<file path="src/rtl/alu_ex_unit.sv">
// Execute-stage ALU: single-cycle integer ops plus iterative MUL/UDIV.
// Results and NZCV flags are registered toward the EX/MEM boundary.
module alu_ex_unit #(
  parameter int WIDTH = 32,
  localparam int SHW = $clog2(WIDTH)
) (
  input  logic             clk,
  input  logic             rst_n,
  input  logic [3:0]       alu_op_i,
  input  logic [WIDTH-1:0] op_a_i,
  input  logic [WIDTH-1:0] op_b_i,
  input  logic             flush_i,
  output logic             stall_o,
  output logic [WIDTH-1:0] result_o,
  output logic             result_valid_o,
  output logic [3:0]       flags_o
);

  localparam logic [3:0] OP_ADD  = 4'h1;
  localparam logic [3:0] OP_SUB  = 4'h2;
  localparam logic [3:0] OP_AND  = 4'h3;
  localparam logic [3:0] OP_ORR  = 4'h4;
  localparam logic [3:0] OP_EOR  = 4'h5;
  localparam logic [3:0] OP_LSL  = 4'h6;
  localparam logic [3:0] OP_LSR  = 4'h7;
  localparam logic [3:0] OP_ASR  = 4'h8;
  localparam logic [3:0] OP_MOV  = 4'h9;
  localparam logic [3:0] OP_CMP  = 4'hA;
  localparam logic [3:0] OP_MUL  = 4'hB;
  localparam logic [3:0] OP_UDIV = 4'hC;

  typedef enum logic [1:0] {IDLE, RUN, DONE} state_t;

  state_t           state_q, state_d;
  logic [SHW:0]     cnt_q;
  logic [WIDTH-1:0] a_q, b_q, acc_q;
  logic             is_div_q;

  logic [WIDTH:0]   sum, dif;
  logic [SHW-1:0]   sh;
  logic [WIDTH-1:0] sc_res;
  logic             sc_wr, sc_nz, sc_cv, sc_c, sc_v;
  logic             launch;

  logic [WIDTH-1:0] mul_next;
  logic [WIDTH:0]   rem_sh, rem_sub;
  logic             take;
  logic [WIDTH-1:0] div_rem_next, div_q_next, step_res;

  assign sum = {1'b0, op_a_i} + {1'b0, op_b_i};
  assign dif = {1'b0, op_a_i} - {1'b0, op_b_i};
  assign sh  = op_b_i[SHW-1:0];

  always_comb begin
    sc_res = '0;
    sc_wr  = 1'b0;
    sc_nz  = 1'b0;
    sc_cv  = 1'b0;
    sc_c   = 1'b0;
    sc_v   = 1'b0;
    case (alu_op_i)
      OP_ADD: begin
        sc_res = sum[WIDTH-1:0]; sc_wr = 1'b1; sc_nz = 1'b1; sc_cv = 1'b1;
        sc_c   = sum[WIDTH];
        sc_v   = (op_a_i[WIDTH-1] == op_b_i[WIDTH-1]) && (sum[WIDTH-1] != op_a_i[WIDTH-1]);
      end
      OP_SUB, OP_CMP: begin
        // C is NOT borrow; CMP updates flags only
        sc_res = dif[WIDTH-1:0]; sc_wr = (alu_op_i == OP_SUB); sc_nz = 1'b1; sc_cv = 1'b1;
        sc_c   = ~dif[WIDTH];
        sc_v   = (op_a_i[WIDTH-1] != op_b_i[WIDTH-1]) && (dif[WIDTH-1] != op_a_i[WIDTH-1]);
      end
      OP_AND: begin sc_res = op_a_i & op_b_i; sc_wr = 1'b1; sc_nz = 1'b1; end
      OP_ORR: begin sc_res = op_a_i | op_b_i; sc_wr = 1'b1; sc_nz = 1'b1; end
      OP_EOR: begin sc_res = op_a_i ^ op_b_i; sc_wr = 1'b1; sc_nz = 1'b1; end
      OP_LSL: begin sc_res = op_a_i << sh;    sc_wr = 1'b1; sc_nz = 1'b1; end
      OP_LSR: begin sc_res = op_a_i >> sh;    sc_wr = 1'b1; sc_nz = 1'b1; end
      OP_ASR: begin sc_res = WIDTH'($signed(op_a_i) >>> sh); sc_wr = 1'b1; sc_nz = 1'b1; end
      OP_MOV: begin sc_res = op_b_i;          sc_wr = 1'b1; sc_nz = 1'b1; end
      OP_UDIV: begin
        if (op_b_i == '0) begin
          sc_res = '1; sc_wr = 1'b1; sc_nz = 1'b1;
        end
      end
      default: ;
    endcase
  end

  assign launch  = (state_q == IDLE) &&
                   ((alu_op_i == OP_MUL) || ((alu_op_i == OP_UDIV) && (op_b_i != '0)));
  assign stall_o = rst_n && !flush_i && ((state_q == RUN) || launch);

  // One iteration step: MUL uses a_q/b_q as shifting multiplicand/multiplier,
  // UDIV uses a_q as dividend-becoming-quotient and acc_q as partial remainder.
  assign mul_next     = acc_q + (b_q[0] ? a_q : '0);
  assign rem_sh       = {acc_q, a_q[WIDTH-1]};
  assign rem_sub      = rem_sh - {1'b0, b_q};
  assign take         = ~rem_sub[WIDTH];
  assign div_rem_next = take ? rem_sub[WIDTH-1:0] : rem_sh[WIDTH-1:0];
  assign div_q_next   = {a_q[WIDTH-2:0], take};
  assign step_res     = is_div_q ? div_q_next : mul_next;

  always_comb begin
    state_d = state_q;
    if (flush_i) begin
      state_d = IDLE;
    end else begin
      case (state_q)
        IDLE:    if (launch) state_d = RUN;
        RUN:     if (cnt_q == (SHW+1)'(1)) state_d = DONE;
        DONE:    state_d = IDLE;
        default: state_d = IDLE;
      endcase
    end
  end

  always_ff @(posedge clk or negedge rst_n) begin
    if (!rst_n) begin
      state_q        <= IDLE;
      cnt_q          <= '0;
      a_q            <= '0;
      b_q            <= '0;
      acc_q          <= '0;
      is_div_q       <= 1'b0;
      result_o       <= '0;
      result_valid_o <= 1'b0;
      flags_o        <= 4'b0000;
    end else begin
      state_q <= state_d;
      if (flush_i) begin
        cnt_q          <= '0;
        result_valid_o <= 1'b0;
      end else begin
        case (state_q)
          IDLE: begin
            if (launch) begin
              a_q            <= op_a_i;
              b_q            <= op_b_i;
              acc_q          <= '0;
              is_div_q       <= (alu_op_i == OP_UDIV);
              cnt_q          <= (SHW+1)'(WIDTH);
              result_valid_o <= 1'b0;
            end else begin
              result_valid_o <= sc_wr;
              if (sc_wr) result_o <= sc_res;
              if (sc_nz) flags_o[3:2] <= {sc_res[WIDTH-1], sc_res == '0};
              if (sc_cv) flags_o[1:0] <= {sc_c, sc_v};
            end
          end
          RUN: begin
            cnt_q <= cnt_q - (SHW+1)'(1);
            if (is_div_q) begin
              acc_q <= div_rem_next;
              a_q   <= div_q_next;
            end else begin
              acc_q <= mul_next;
              a_q   <= a_q << 1;
              b_q   <= b_q >> 1;
            end
            if (cnt_q == (SHW+1)'(1)) begin
              result_o       <= step_res;
              flags_o[3:2]   <= {step_res[WIDTH-1], step_res == '0};
              result_valid_o <= 1'b1;
            end
          end
          default: result_valid_o <= 1'b0;
        endcase
      end
    end
  end

endmodule

</file>
<file path="config.mk">
export PLATFORM = asap7
export DESIGN_NAME = alu_ex_unit
export DESIGN_NICKNAME = d
export VERILOG_FILES = /design/src/rtl/alu_ex_unit.sv
export SDC_FILE = /design/constraint.sdc
export NUM_CORES = 1
export LEC_CHECK = 0
export ABC_AREA = 1
export BUFFER_PORTS_ARGS = -buffer_cell BUFx2_ASAP7_75t_R
export CAP_MARGIN = 20
export CORE_MARGIN = 2
export CORE_UTILIZATION = 45
export CORNER = TC
export DETAILED_ROUTE_END_ITERATION = 6
export GPL_TIMING_DRIVEN = 0
export SLEW_MARGIN = 10
export SYNTH_ARGS = -nofsm -noshare
export SYNTH_HDL_FRONTEND = slang
export SYNTH_SLANG_ARGS = --single-unit
</file>
<file path="constraint.sdc">
# times in ps, capacitances in fF
create_clock -name clk -period 940 [get_ports clk]
set_input_delay 94 -clock clk [delete_from_list [all_inputs] [get_ports clk]]
set_output_delay 94 -clock clk [all_outputs]
set_load 2 [all_outputs]
</file>
# Word level (Yosys, flattened, before mapping)
# Cells that the tools add are included.
dict set report op_classes {
  reduce_logical 28
  add_sub_neg 5
  n_eq_ne 26
  mux 40
  n_shift 3
  n_bitwise 7
}
# op count
set op_table {}
lappend op_table {{two-way mux 32 bit} 12}
lappend op_table {{one-hot mux 32 bit (10 select lines)} 1}
lappend op_table {{one-hot mux 32 bit (2 select lines)} 4}
lappend op_table {{zero test 32 bit} 3}
lappend op_table {{adder 32 x 32 -> 33 bit} 1}
lappend op_table {{subtractor 32 x 32 -> 33 bit} 1}
lappend op_table {{subtractor 33 x 32 -> 33 bit} 1}
lappend op_table {{adder 32 bit} 1}
lappend op_table {{bitwise AND 32 bit} 1}
lappend op_table {{bitwise OR 32 bit} 1}
lappend op_table {{nonzero test 32 bit} 1}
lappend op_table {{<< shifter 32 x 5 -> 32 bit} 1}
lappend op_table {{right shift 32 x 5 -> 32 bit} 1}
lappend op_table {{>>> shifter 32 x 5 -> 32 bit} 1}
lappend op_table {{bitwise XOR 32 bit} 1}
lappend op_table {{equality test 4 bit (second input constant)} 5}
lappend op_table {{equality test 4 x 3 -> 1 bit (second input constant)} 4}
lappend op_table {{two-way mux 2 bit} 6}
lappend op_table {{two-way mux 6 bit} 2}
lappend op_table {{one-hot mux 6 bit (2 select lines)} 1}
lappend op_table {{inequality test 2 bit (second input constant)} 5}
lappend op_table {{AND reduction 5 bit} 2}
lappend op_table {{OR reduction 10 bit} 1}
lappend op_table {{equality test 4 x 2 -> 1 bit (second input constant)} 2}
lappend op_table {{other kinds (27)} 50}
dict set report word_totals {
  output_inout_bits 38
  register_bits 142
  word_cells 119
}

# Depth between registers and ports, before layout
# Gate-level depths: netlist of run 1.
dict set report depth {
  depth_word 7
  mapped_depth 21
  mapped_depth_nobuf 20
}

# Worst setup path before layout of run 1
# OpenSTA, ideal clock, no wires.
dict set report synth_path {
  path_type {register to register}
  startpoint {register b_q[0]}
  endpoint {register acc_q[23]}
  path_buffers 5
  required_ps 911.5
  t_arrival_ps 460.3
  setup_slack_ps 451.2
  setup_ps 28.5
  period_less_slack_ps 488.8
  stages_incl_launch_ff 19
  cell_sequence {DFFASRHQNx1 > BUFx12f > BUFx12f > BUFx12f > NOR2x1 > FAx1 > NAND2x1 > AOI21x1 > NAND2x1 > AOI21x1 > OAI21x1 > AOI21x1 > XOR2x2 > AND2x2 > BUFx2 > BUFx3 > AOI22x1 > OA21x2 > OAI21x1}
}
dict set report synth_via {
  elab_chain_len 4
  word_cells_on_any_way 6
  cone_classes {2 x add/sub; 4 x mux}
}
# item line
set synth_rtl {}
lappend synth_rtl {{from (decl)} 36} ;# logic [WIDTH-1:0] a_q, b_q, acc_q;
lappend synth_rtl {{from (signal assigned)} 138} ;# b_q <= op_b_i;
lappend synth_rtl {{from (signal assigned)} 158} ;# b_q <= b_q >> 1;
lappend synth_rtl {{subtractor 33 x 32 -> 33 bit or two-way mux 32 bit (tied branches)} {97, 95}}
lappend synth_rtl {{two-way mux 32 bit or adder 32 bit (tied branches)} {99, 95}}
lappend synth_rtl {{two-way mux 32 bit (*)} 152} ;# if (is_div_q) begin
lappend synth_rtl {{one-hot mux 32 bit (2 select lines) (*)} 134} ;# case (state_q)
lappend synth_rtl {{to (signal assigned)} 153} ;# acc_q <= div_rem_next;
lappend synth_rtl {{to (signal assigned)} 156} ;# acc_q <= mul_next;
lappend synth_rtl {{to (decl)} 36}
# Every way passes the cells marked *; elsewhere a longest branch is shown, timed or not.
# A chain may end at the register's enable or synchronous reset.

# Worst setup path in the final report of run 1
dict set report layout_path {
  startpoint {register b_q[0]}
  endpoint {register acc_q[0]}
}
# Same word-level chain as after synthesis.

==> results of run 1 <==
## power groups by stage
stage	registers [mW]	clock network [mW]	logic, mW
4_1_cts	0.328	0.232	1.37
3_3_place_gp	0.332	0	1.36
2_1_floorplan	0.310	0	1.17
3_5_place_dp	0.331	0	1.37
6_report	0.331	0.233	1.39
5_1_grt	0.334	0.238	1.43
## registers in the layout (all words and copies together), names as in the netlist
register	cells
a_q	32
acc_q	32
b_q	32
result_o	32
cnt_q	6
flags_o	4
state_q	2
is_div_q	1
result_valid_o	1
## logic make-up (layout without fill, tap and decap cells)
logic type | Yosys count | after routing
DFF | 142 | 142
buffers and inverters | 629 | 722
and+or+nand+nor | 1383 | 1383
other | 1 | 142
adders and majority gates | 10 | 10
AOI/OAI and AO/OA | 1229 | 1229
xor gates and xnor gates | 140 | 140
## metrics by stage
step           area (sq um)  setup slack [ps]  power [mW]  std cells
6_report                406               342        1.95       4034
5_1_grt                 406               334        2.01       4034
4_1_cts                 406               359        1.93       4034
3_5_place_dp            399               345        1.70       4003
3_3_place_gp            398               347        1.70       4000
2_1_floorplan           386               451        1.48       3675
## layout make-up
class / instances / share of cell area [%]
buffer: 179 / 3.62
clock buffer: 19 / 1.40
clock inverter: 12 / 0.413
inverter: 450 / 4.92
multi-input combinational: 2762 / 71.6
sequential: 142 / 13.2
tap: 266 / 1.91
tie: 142 / 1.53
timing repair buffer: 62 / 1.39
## metal layers
layer,up-vias,routed length (um)
M5,6,613
M7,-,19
M1,11900,-
M3,2261,7020
M6,4,3
M4,299,1230
M2,18600,4520
## placed cells by master, fill, tap and decap left out, types with 31 or more instances in the layout
| cell | instances |
|---|---|
| NAND2x1 | 513 |
| AOI22x1 | 37 |
| AO22x1 | 31 |
| NOR2x1 | 422 |
| AND3x1 | 81 |
| INVx1 | 431 |
| AOI21x1 | 314 |
| XOR2x2 | 85 |
| AND2x2 | 197 |
| NAND3x1 | 41 |
| XNOR2x2 | 55 |
| OA21x2 | 138 |
| AO21x1 | 294 |
| OAI21x1 | 296 |
| BUFx2 | 197 |
| DFFASRHQNx1 | 142 |
| TIEHIx1 | 142 |
## worst max path at each step
stage	end	slack (ps)
floorplan	acc_q[23]	451
global placement	flags_o[2]	347
detailed placement	flags_o[2]	345
CTS	acc_q[0]	359
global route	acc_q[0]	334
finish	acc_q[0]	342
## synth_stat cells, types with 2 or more instances
cell type	instances	area, sq um
OR4x1	4	0.408
AO21x2	2	0.204
AOI211x1	10	1.75
NAND2x1	513	44.9
AOI21x1	314	36.6
BUFx12f	5	1.31
AO21x1	294	25.7
AND4x1	2	0.204
AND3x1	81	7.09
BUFx4	2	0.204
OR2x2	28	2.45
FAx1	4	0.816
OA21x2	138	14.1
INVx1	431	18.9
NOR3x1	22	3.53
AND2x2	197	17.2
NAND3x1	41	6.58
OAI22x1	27	3.94
MAJx2	6	0.787
BUFx4f	2	0.233
NAND2x2	23	3.35
OA22x2	6	0.875
AO32x1	17	1.98
OA211x2	14	1.63
XOR2x2	85	13.6
NOR2x1	422	36.9
OAI21x1	296	34.5
AOI221x1	26	5.31
NOR2x2	17	2.48
BUFx3	29	2.54
OR3x2	5	0.510
AND2x4	2	0.292
AO221x1	17	2.48
XNOR2x2	55	8.82
INVx2	18	1.05
DFFASRHQNx1	142	53.8
BUFx6f	2	0.292
OR3x1	24	2.10
AO22x1	31	4.07
BUFx2	139	10.1
AOI22x1	37	5.39
==> results_dict.tcl, run 1 <==
set metrics [dict create \
    grt-busiest-layer "M3" \
    ys.flop_type "DFFASRHQNx1" \
    synth_fa_ha_area_share_pct 0.423 \
    fill_cells 4969 \
    syn_area_per_cell_sq_um 0.107 \
    cts_setup_buffers 0 \
    num_rows 106 \
    grtUsagem2_pct 30.7 \
    reg2reg_slack_ps 342 \
    synth_cells 3534 \
    clkPwrFrac_pct 11.9 \
    p_leak_nw 312 \
    period_minus_slack_ps 598 \
    fmax_ghz 1.67 \
    cts.sinks 142 \
    yosys.area_share.simple_pct 33.8 \
    die_area_sq_um 1090 \
    grt_max_degree 53 \
    cts_tree "done" \
    cts_buffer_depth 2 \
    numPortBuffers 59 \
    powerDensity_nw_per_um2 4800 \
    critPathTopFamily "compound AO/OA/AOI/OAI gates" \
    cts_root_buf "BUFx8" \
    synth_area_sq_um 379 \
    r2r_start "b_q[0]" \
    pwr-share-comb_pct 71.1 \
    grt_pass1_wl_mm 18.6 \
    n_antenna_cell 0 \
    wl_per_cell_um 3.32 \
    initial_core_util_pct 45.8 \
    worstReg2RegEnd "acc_q[0]" \
    drc_errors 0 \
    required_ps 995 \
    grt_use_m4_pct 2.02 \
    min_path_type "primary input to async pin" \
    worst_pin_slew_ps 127 \
    htree_levels 4 \
    status "complete, no violations" \
    ioPinCount 109 \
    critical-path-max-stage-delay_ps 70 \
    vias 33100 \
    critical_path_class "flop to flop" \
    post-route-util_pct 49.1 \
    core_area_sq_um 828 \
    setup_viol 0 \
    rr_worst_depth 17 \
    multi_input_area_sq_um 291 \
    drt_pass1_iterations 4 \
    cts_hold_buf 0 \
    drive_above_1_share_pct 23.1 \
    finClkSkew_ps 11.5 \
    worst-path-max-fanout 10 \
    synth-seq-cells 142 \
    syn_to_final_growth_pct 7.10 \
    vias_per_cell 8.20 \
    sw_frac_of_total_pct 53.0 \
    vdd_drop_max_uv 2500 \
    die_w_um 33.0 \
    crit_path_start "b_q[0]" \
    maxSlewViolCount 0 \
    regArea_sq_um 53.8 \
    clock_latency_ps 86 \
    clkTransAtPathRegs_ps 13 \
    cpMaxStageDelayCell "DFFASRHQNx1" \
    path_cells "BUFx12f > BUFx12f > BUFx12f > NOR2x1 > FAx1 > NAND2x1 > AOI21x1 > NAND2x1 > AOI21x1 > OAI21x1 > AOI21x1 > XOR2x2 > NOR2x1 > INVx2 > AO21x1 > OA211x2 > OAI22x1" \
    fin_setup_tns_ps 0 \
    use_m3_pct 32.1 \
    ys_seq_area_share_pct 14.2 \
    cap_violations 0 \
    gp_congestion 0.681 \
    netSwitchingPower_mw 1.03 \
    cp-start-kind "flop" \
    internal_power_uw 916 \
    gr-usage-all-layers_pct 14.4 \
    fin_crit_sh_pct 63.6 \
    synth-xor-area-share_pct 5.92 \
    slew_headroom_pct 60.2 \
    cp.arrival_ps 653 \
    synth_compound_area_share_pct 36.5 \
    timing.hold.ws_ps 5.63 \
    async_reset_ff_share_pct 100 \
    dp_hpwl_mm 11.6 \
    ys_warn_count 1 \
    seqPwrFrac_pct 17.0 \
    rsz0062_at_grt "false" \
    synth_comb_area_leader "compound AO/OA/AOI/OAI gates" \
    cts_buffers 17 \
    routed_wl_mm 13.4 \
    grt.overflow.total 0 \
    grt_pass1_vias 28400 \
    cp.buffers_inverters 4 \
    cts-resized-gates 0 \
    cp-end-kind "flop" \
    final-hold-violation-count 0 \
    cp.depth 17 \
    drtIter0Drc 600 \
    antenna_left 0 \
    num-nets-final 3831 \
    die_y_um 33.0 \
    yosysUniqueCellTypes 45 \
]
Power figures use the tool's default switching activity.
==> run 2: changes to the inputs <==
- ABC_AREA: 1 -> 0
- PLACE_DENSITY: default -> 0.66
- clock period: 940 -> 490 ps (I/O delays scaled with it)
==> run 2 against run 1 <==
  * The flow now finishes with violations (negative setup slack)
  * Largest power group unchanged
  * Critical endpoint is now flags_o[2]
  * First-iteration DRC count rose by 78%
  * Register-to-register slack got worse by 640 ps
  * Sequential share of layout area rose by 0.13 points
  * Die area fell by 3.3%
==> results_dict.tcl, run 2 <==
set metrics [dict create \
    yosysUniqueCellTypes 49 \
    violations "negative setup slack" \
    setup_viol 61 \
    stdcell_count 3758 \
    n_antenna_cell 0 \
    min_path_type "primary input to flop" \
    cts_buffers 17 \
    synth_cells 3193 \
    drc_errors 0 \
    post-route-util_pct 50.4 \
    num_rows 104 \
    syn_area_per_cell_sq_um 0.114 \
    timing.hold.ws_ps 10.6 \
    yosysTopAreaCellShare_pct 14.7 \
    cp-end-kind "flop" \
    drtIter0Drc 1070 \
    drive_above_1_share_pct 43.6 \
    dp_cells 3667 \
    grt.overflow.total 0 \
    drt_pass1_iterations 4 \
    synth-seq-cells 142 \
    ioPinCount 109 \
    core_area_sq_um 798 \
    num-nets-final 3561 \
    cts_root_buf "BUFx8" \
    ys.flop_type "DFFASRHQNx1" \
    vdd_drop_max_uv 6060 \
    htree_levels 4 \
    fmax_ghz 1.27 \
    vias_per_cell 9.50 \
    period_minus_slack_ps 786 \
    finClkSkew_ps 14.8 \
    synth.most_common_cell "AO21x1" \
    initial_core_util_pct 45.8 \
    cts.sinks 142 \
    grt_max_degree 60 \
    netlist_top_cells_area "DFFASRHQNx1 (15%), AO21x1 (8.2%), XNOR2x2 (7.3%)" \
    status "finished, violations left" \
    synthTopCellsByCount "AO21x1 (344), BUFx2 (279), INVx1 (232)" \
    die_w_um 32.5 \
    worst-path-max-fanout 6 \
    finalWorstSetupSlack_ps -296 \
    final_common_cell "AO21x1" \
    cts_tree "done" \
    p_leak_nw 327 \
    syn_to_final_growth_pct 10.2 \
    gr-usage-all-layers_pct 15.0 \
    maxSlewViolCount 0 \
    vias 35700 \
    cp-start-kind "flop" \
    wl_per_cell_um 3.69 \
    fin_crit_sh_pct 160 \
    required_ps 550 \
    final_cell_mix "AO21x1 (339), BUFx2 (330), INVx1 (228), NAND2x1 (194), AND2x2 (185)" \
    grt_pass1_vias 29100 \
    antenna_left 0 \
    die_y_um 32.5 \
    clkTransAtPathRegs_ps 14 \
    worst_pin_slew_ps 152 \
    async_reset_ff_share_pct 100 \
    gp_congestion 0.735 \
    dp_hpwl_mm 11.2 \
    routed_wl_mm 13.9 \
    critical_path_class "flop to flop" \
    ys_seq_area_share_pct 14.7 \
    die_area_sq_um 1060 \
    ys_warn_count 1 \
    fin_setup_tns_ps -7764 \
    cts_buffer_depth 2 \
    clock_latency_ps 87 \
    slew_headroom_pct 52.5 \
    yosysTopAreaCell "DFFASRHQNx1" \
    cp.arrival_ps 846 \
    fill_cells 4569 \
    grt_pass1_wl_mm 19.0 \
    synth_area_sq_um 365 \
    powerDensity_nw_per_um2 10700 \
    numPortBuffers 70 \
    cap_violations 0 \
    rsz0062_at_grt "true" \
    final-hold-violation-count 0 \
]
==> run 2: changes by cell type in the layout (fill, tap and decap cells not counted), sizes merged, moves of 59 or more <==
| cell | before | now |
|---|---|---|
| OR3 | 29 | 140 |
| INV | 460 | 239 |
| NAND2 | 536 | 201 |
| MAJ | 6 | 95 |
| OAI21 | 296 | 70 |
| OA211 | 14 | 177 |
| NOR2 | 439 | 147 |
| AOI21 | 314 | 74 |
| BUF | 260 | 456 |
| XNOR2 | 55 | 169 |
| OR2 | 28 | 87 |
==> run 2: logic make-up after synthesis <==
logic type	after synthesis	share of synthesized area [%]
and+or+nand+nor	1060	26.7
other	1	0.0120
buffers and inverters	532	8.97
DFF	142	14.7
AOI/OAI and AO/OA	1142	36.4
adders and majority gates	99	3.64
xor gates and xnor gates	217	9.54
==> run 2: metrics by stage <==
step,area (sq um),setup WS (ps),power [mW]
final,402,-296,4.32
after floorplan,373,-252,3.13
after CTS,397,-286,4.10
after global placement,386,-354,3.56
after global routing,402,-306,4.42
after detailed placement,387,-351,3.57
==> run 2: repair_timing <==
action / 4_1_cts / 5_1_grt
pin swaps: 30 / 54
setup buffers: 26 / 37
endpoints found under the setup margin: 88 / 89
cloned: 1 / 1
gates resized for setup: 24 / 57
hold buffers: 3 / 0
endpoints found under the hold margin: 33 / 0
==> run 2: metal layers <==
layer / global-route usage, % / wire (um) / up-vias
M1: - / - / 12100
M2: 32.2 / 4320 / 19500
M3: 31.5 / 6810 / 3601
M4: 3.98 / 1960 / 496
M5: 4.97 / 732 / 17
M6: 0.0117 / 13 / 4
M7: 0.127 / 13 / -
==> run 2: final cells by class <==
class	count	area, sq um	share of cell area [%]
Timing Repair Buffer	136	12.6	3.13
Tap cell	261	7.61	1.89
Clock inverter	7	0.627	0.156
Tie cell	142	6.21	1.54
Clock buffer	23	6.34	1.58
Buffer	297	24.5	6.09
Sequential cell	142	53.8	13.4
Inverter	232	10.3	2.57
Multi-Input combinational cell	2518	280	69.7
==> run 2: power breakdown <==
group          switching (mW)  internal (mW)  total [mW]
Clock                   0.165          0.278       0.444
Combinational            1.66           1.65        3.32
Sequential             0.0959          0.466       0.562
Total                    1.93           2.39        4.32
==> run 2: worst max-delay path: stages, from the launching register on <==
cell and delay [ps]:
DFFASRHQNx1 62, BUFx6f 25, BUFx12f 18, BUFx12f 17, BUFx12f 16, BUFx12f 16
BUFx12f 16, BUFx12f 17, OR3x1 36, INVx2 12, FAx1 29, BUFx3 32
OAI21x1 12, AO221x1 32, AO32x2 42, AOI21x1 17, BUFx3 23, OA211x2 38
OR3x1 35, AND4x1 25, OR5x1 48, OR5x1 55, OR5x1 42, OR5x1 53
OAI21x1 15, AO21x2 18
==> run 2: final timing paths <==
check | to | from | slack [ps] | cells after the start
setup reg to reg | flags_o[2] | b_q[0] | -296 | 25
setup / recovery | flags_o[2] | b_q[0] | -296 | 25
hold / removal | a_q[0] | op_a_i[0] | 11 | 2
min in group asynchronous | acc_q[4] | rst_n | 19 | 4
hold reg to reg | result_o[4] | result_o[4] | 57 | 1
max in group asynchronous | is_div_q | rst_n | 397 | 4
==> run 3: changes to the inputs <==
- CTS_CLUSTER_DIAMETER: default -> 10
- PLACE_DENSITY: 0.66 -> default
- clock period: 490 -> 780 ps (I/O delays scaled with it)
==> run 3 against run 2 <==
  * Sequential cell count did not move
  * Global-route usage grew 1.1 points
  * Routed wire length up 6.2%
  * Largest cell class unchanged
  * Count of clock-buffer cells in the layout fell by 6
  * Via count grew 0.61%
  * Sequential share of layout area increased by 0.29 points
  * The run ends with negative hold slack unresolved
  * Hold slack got worse by 14 ps
  * Setup slack improved by 310 ps
  * Non-clock buffer count decreased by 61
  * Cell count is 1.6% lower
==> results_dict.tcl, run 3 (synthesis results as in run 2) <==
set metrics [dict create \
    status "finished, violations left" \
    violations "negative hold slack" \
    post-route-util_pct 49.4 \
    powerDensity_nw_per_um2 6500 \
    critical_path_class "flop to flop" \
    numPortBuffers 70 \
    clock_latency_ps 83 \
    final-hold-violation-count 2 \
    num_rows 104 \
    post-place-ws_ps -103 \
    cp.arrival_ps 831 \
    finClkSkew_ps 8.23 \
    n_antenna_cell 0 \
    vdd_drop_max_uv 3170 \
    wl_per_cell_um 3.98 \
    vias 35900 \
    rsz0062_at_grt "false" \
    cp.buffers_inverters 5 \
    cts_root_buf "BUFx8" \
    final_cell_mix "BUFx2 (344), AO21x1 (344), INVx1 (232), NAND2x1 (201), AND2x2 (194)" \
    place_area_sq_um 385 \
    grt_max_degree 53 \
    initial_core_util_pct 45.8 \
    drt_pass1_iterations 6 \
    multi_input_area_sq_um 279 \
    syn_to_final_growth_pct 7.84 \
    worst-path-max-fanout 28 \
    maxSlewViolCount 0 \
    required_ps 842 \
    p_leak_nw 311 \
    die_w_um 32.5 \
    cts.sinks 142 \
    critPathTopFamily "simple AND/OR/NAND/NOR gates" \
    antenna_left 0 \
    min_path_type "primary input to async pin" \
    drtIter0Drc 1089 \
    routed_wl_mm 14.7 \
    num-nets-final 3500 \
    cts_buffer_depth 2 \
    timing.hold.ws_ps -3.00 \
    period_minus_slack_ps 769 \
    gr-usage-all-layers_pct 16.1 \
    cap_violations 0 \
    htree_levels 4 \
    final_cell_area_sq_um 394 \
    grt.overflow.total 0 \
    cp-start-kind "flop" \
    finalWorstSetupSlack_ps 11.3 \
    grt_pass1_wl_mm 20.2 \
    gp_congestion 0.708 \
    fill_cells 4421 \
    path_cells "BUFx6f > BUFx16f > OR3x1 > INVx1 > FAx1 > BUFx6f > AOI221x1 > AO221x1 > AO32x1 > BUFx2 > AO21x1 > AND4x1 > AO221x1 > OR5x1 > OR5x1 > OR5x1 > OR5x1 > OR5x1 > OAI21x1 > AO21x2" \
    regArea_sq_um 53.8 \
    reg2reg_slack_ps 11 \
    vias_per_cell 9.71 \
    fin_crit_sh_pct 98.6 \
    ioPinCount 109 \
    slew_headroom_pct 46.7 \
    core_area_sq_um 798 \
    fmax_ghz 1.30 \
    cts_buffers 17 \
    worst_pin_slew_ps 171 \
    cpMaxStageDelayCell "OR5x1" \
    die_area_sq_um 1060 \
    die_y_um 32.5 \
    cts_tree "done" \
    critical-path-max-stage-delay_ps 59 \
    clkTransAtPathRegs_ps 15 \
    drive_above_1_share_pct 42.0 \
    cp-end-kind "flop" \
    drc_errors 0 \
    timing.critical_path.mode_cell "OR5x1" \
    fin_setup_tns_ps 0 \
    cts_hold_buf 0 \
    grt_pass1_vias 30300 \
    dp_hpwl_mm 12.0 \
    setup_viol 0 \
]
## run 3: changes by cell type in the layout (fill, tap and decap cells not counted), sizes merged
| cell | previous run | this run |
|---|---|---|
| CKINVDC | 0 | 7 |
| BUF | 456 | 389 |
| INV | 239 | 240 |
## run 3: layer usage
metal  vias up  routed length (um)  part of all wire, %  track usage [%]
M7           -                  25                 0.17            0.239
M6           4                   5                0.034           0.0234
M5          10                 939                  6.4             6.18
M4         512                2170                   15             5.11
M3        3728                7150                   49             33.7
M2       19700                4420                   30             33.0
M1       11900                   -                    -                -
## run 3: through the flow
step | std cells | hold slack [ps] | power, mW
after global placement | 3665 | 58.6 | 2.23
after floorplan | 3334 | 54.8 | 1.95
after detailed placement | 3667 | 60.7 | 2.24
after CTS | 3700 | 4.14 | 2.53
after global routing | 3699 | 1.41 | 2.62
final | 3699 | -3.00 | 2.56
## run 3: path summary, 6_finish.rpt
kind	from	to	depth (start not counted)
min in group clk	op_a_i[0]	a_q[0]	2
setup / recovery	b_q[0]	flags_o[2]	20
setup reg to reg	b_q[0]	flags_o[2]	20
max in group asynchronous	rst_n	b_q[4]	3
hold / removal	rst_n	acc_q[26]	1
hold reg to reg	result_o[5]	result_o[5]	1
## run 3: repair_timing
item	4_1_cts	5_1_grt
pin swaps	2	0
hold endpoints to repair	0	0
cloned	1	0
resized for setup	2	0
endpoints found under the setup margin	1	1
setup buffers	4	0
## run 3: power by group
part           switching (mW)  leakage, nW  total [mW]  internal [mW]
clock network           0.125         10.7       0.284          0.159
registers              0.0602         23.9       0.352          0.292
logic                    1.01          277        1.92          0.918
## run 3: layout make-up
cell class | count | share of cell area (%)
plain buffers | 295 | 5.70
clock buffers | 17 | 1.35
clock inverters | 15 | 0.792
inverters | 232 | 2.58
multi-input cells | 2518 | 70.7
flip-flops and latches | 142 | 13.7
well taps | 261 | 1.93
tie cells | 142 | 1.58
repair buffers | 77 | 1.68
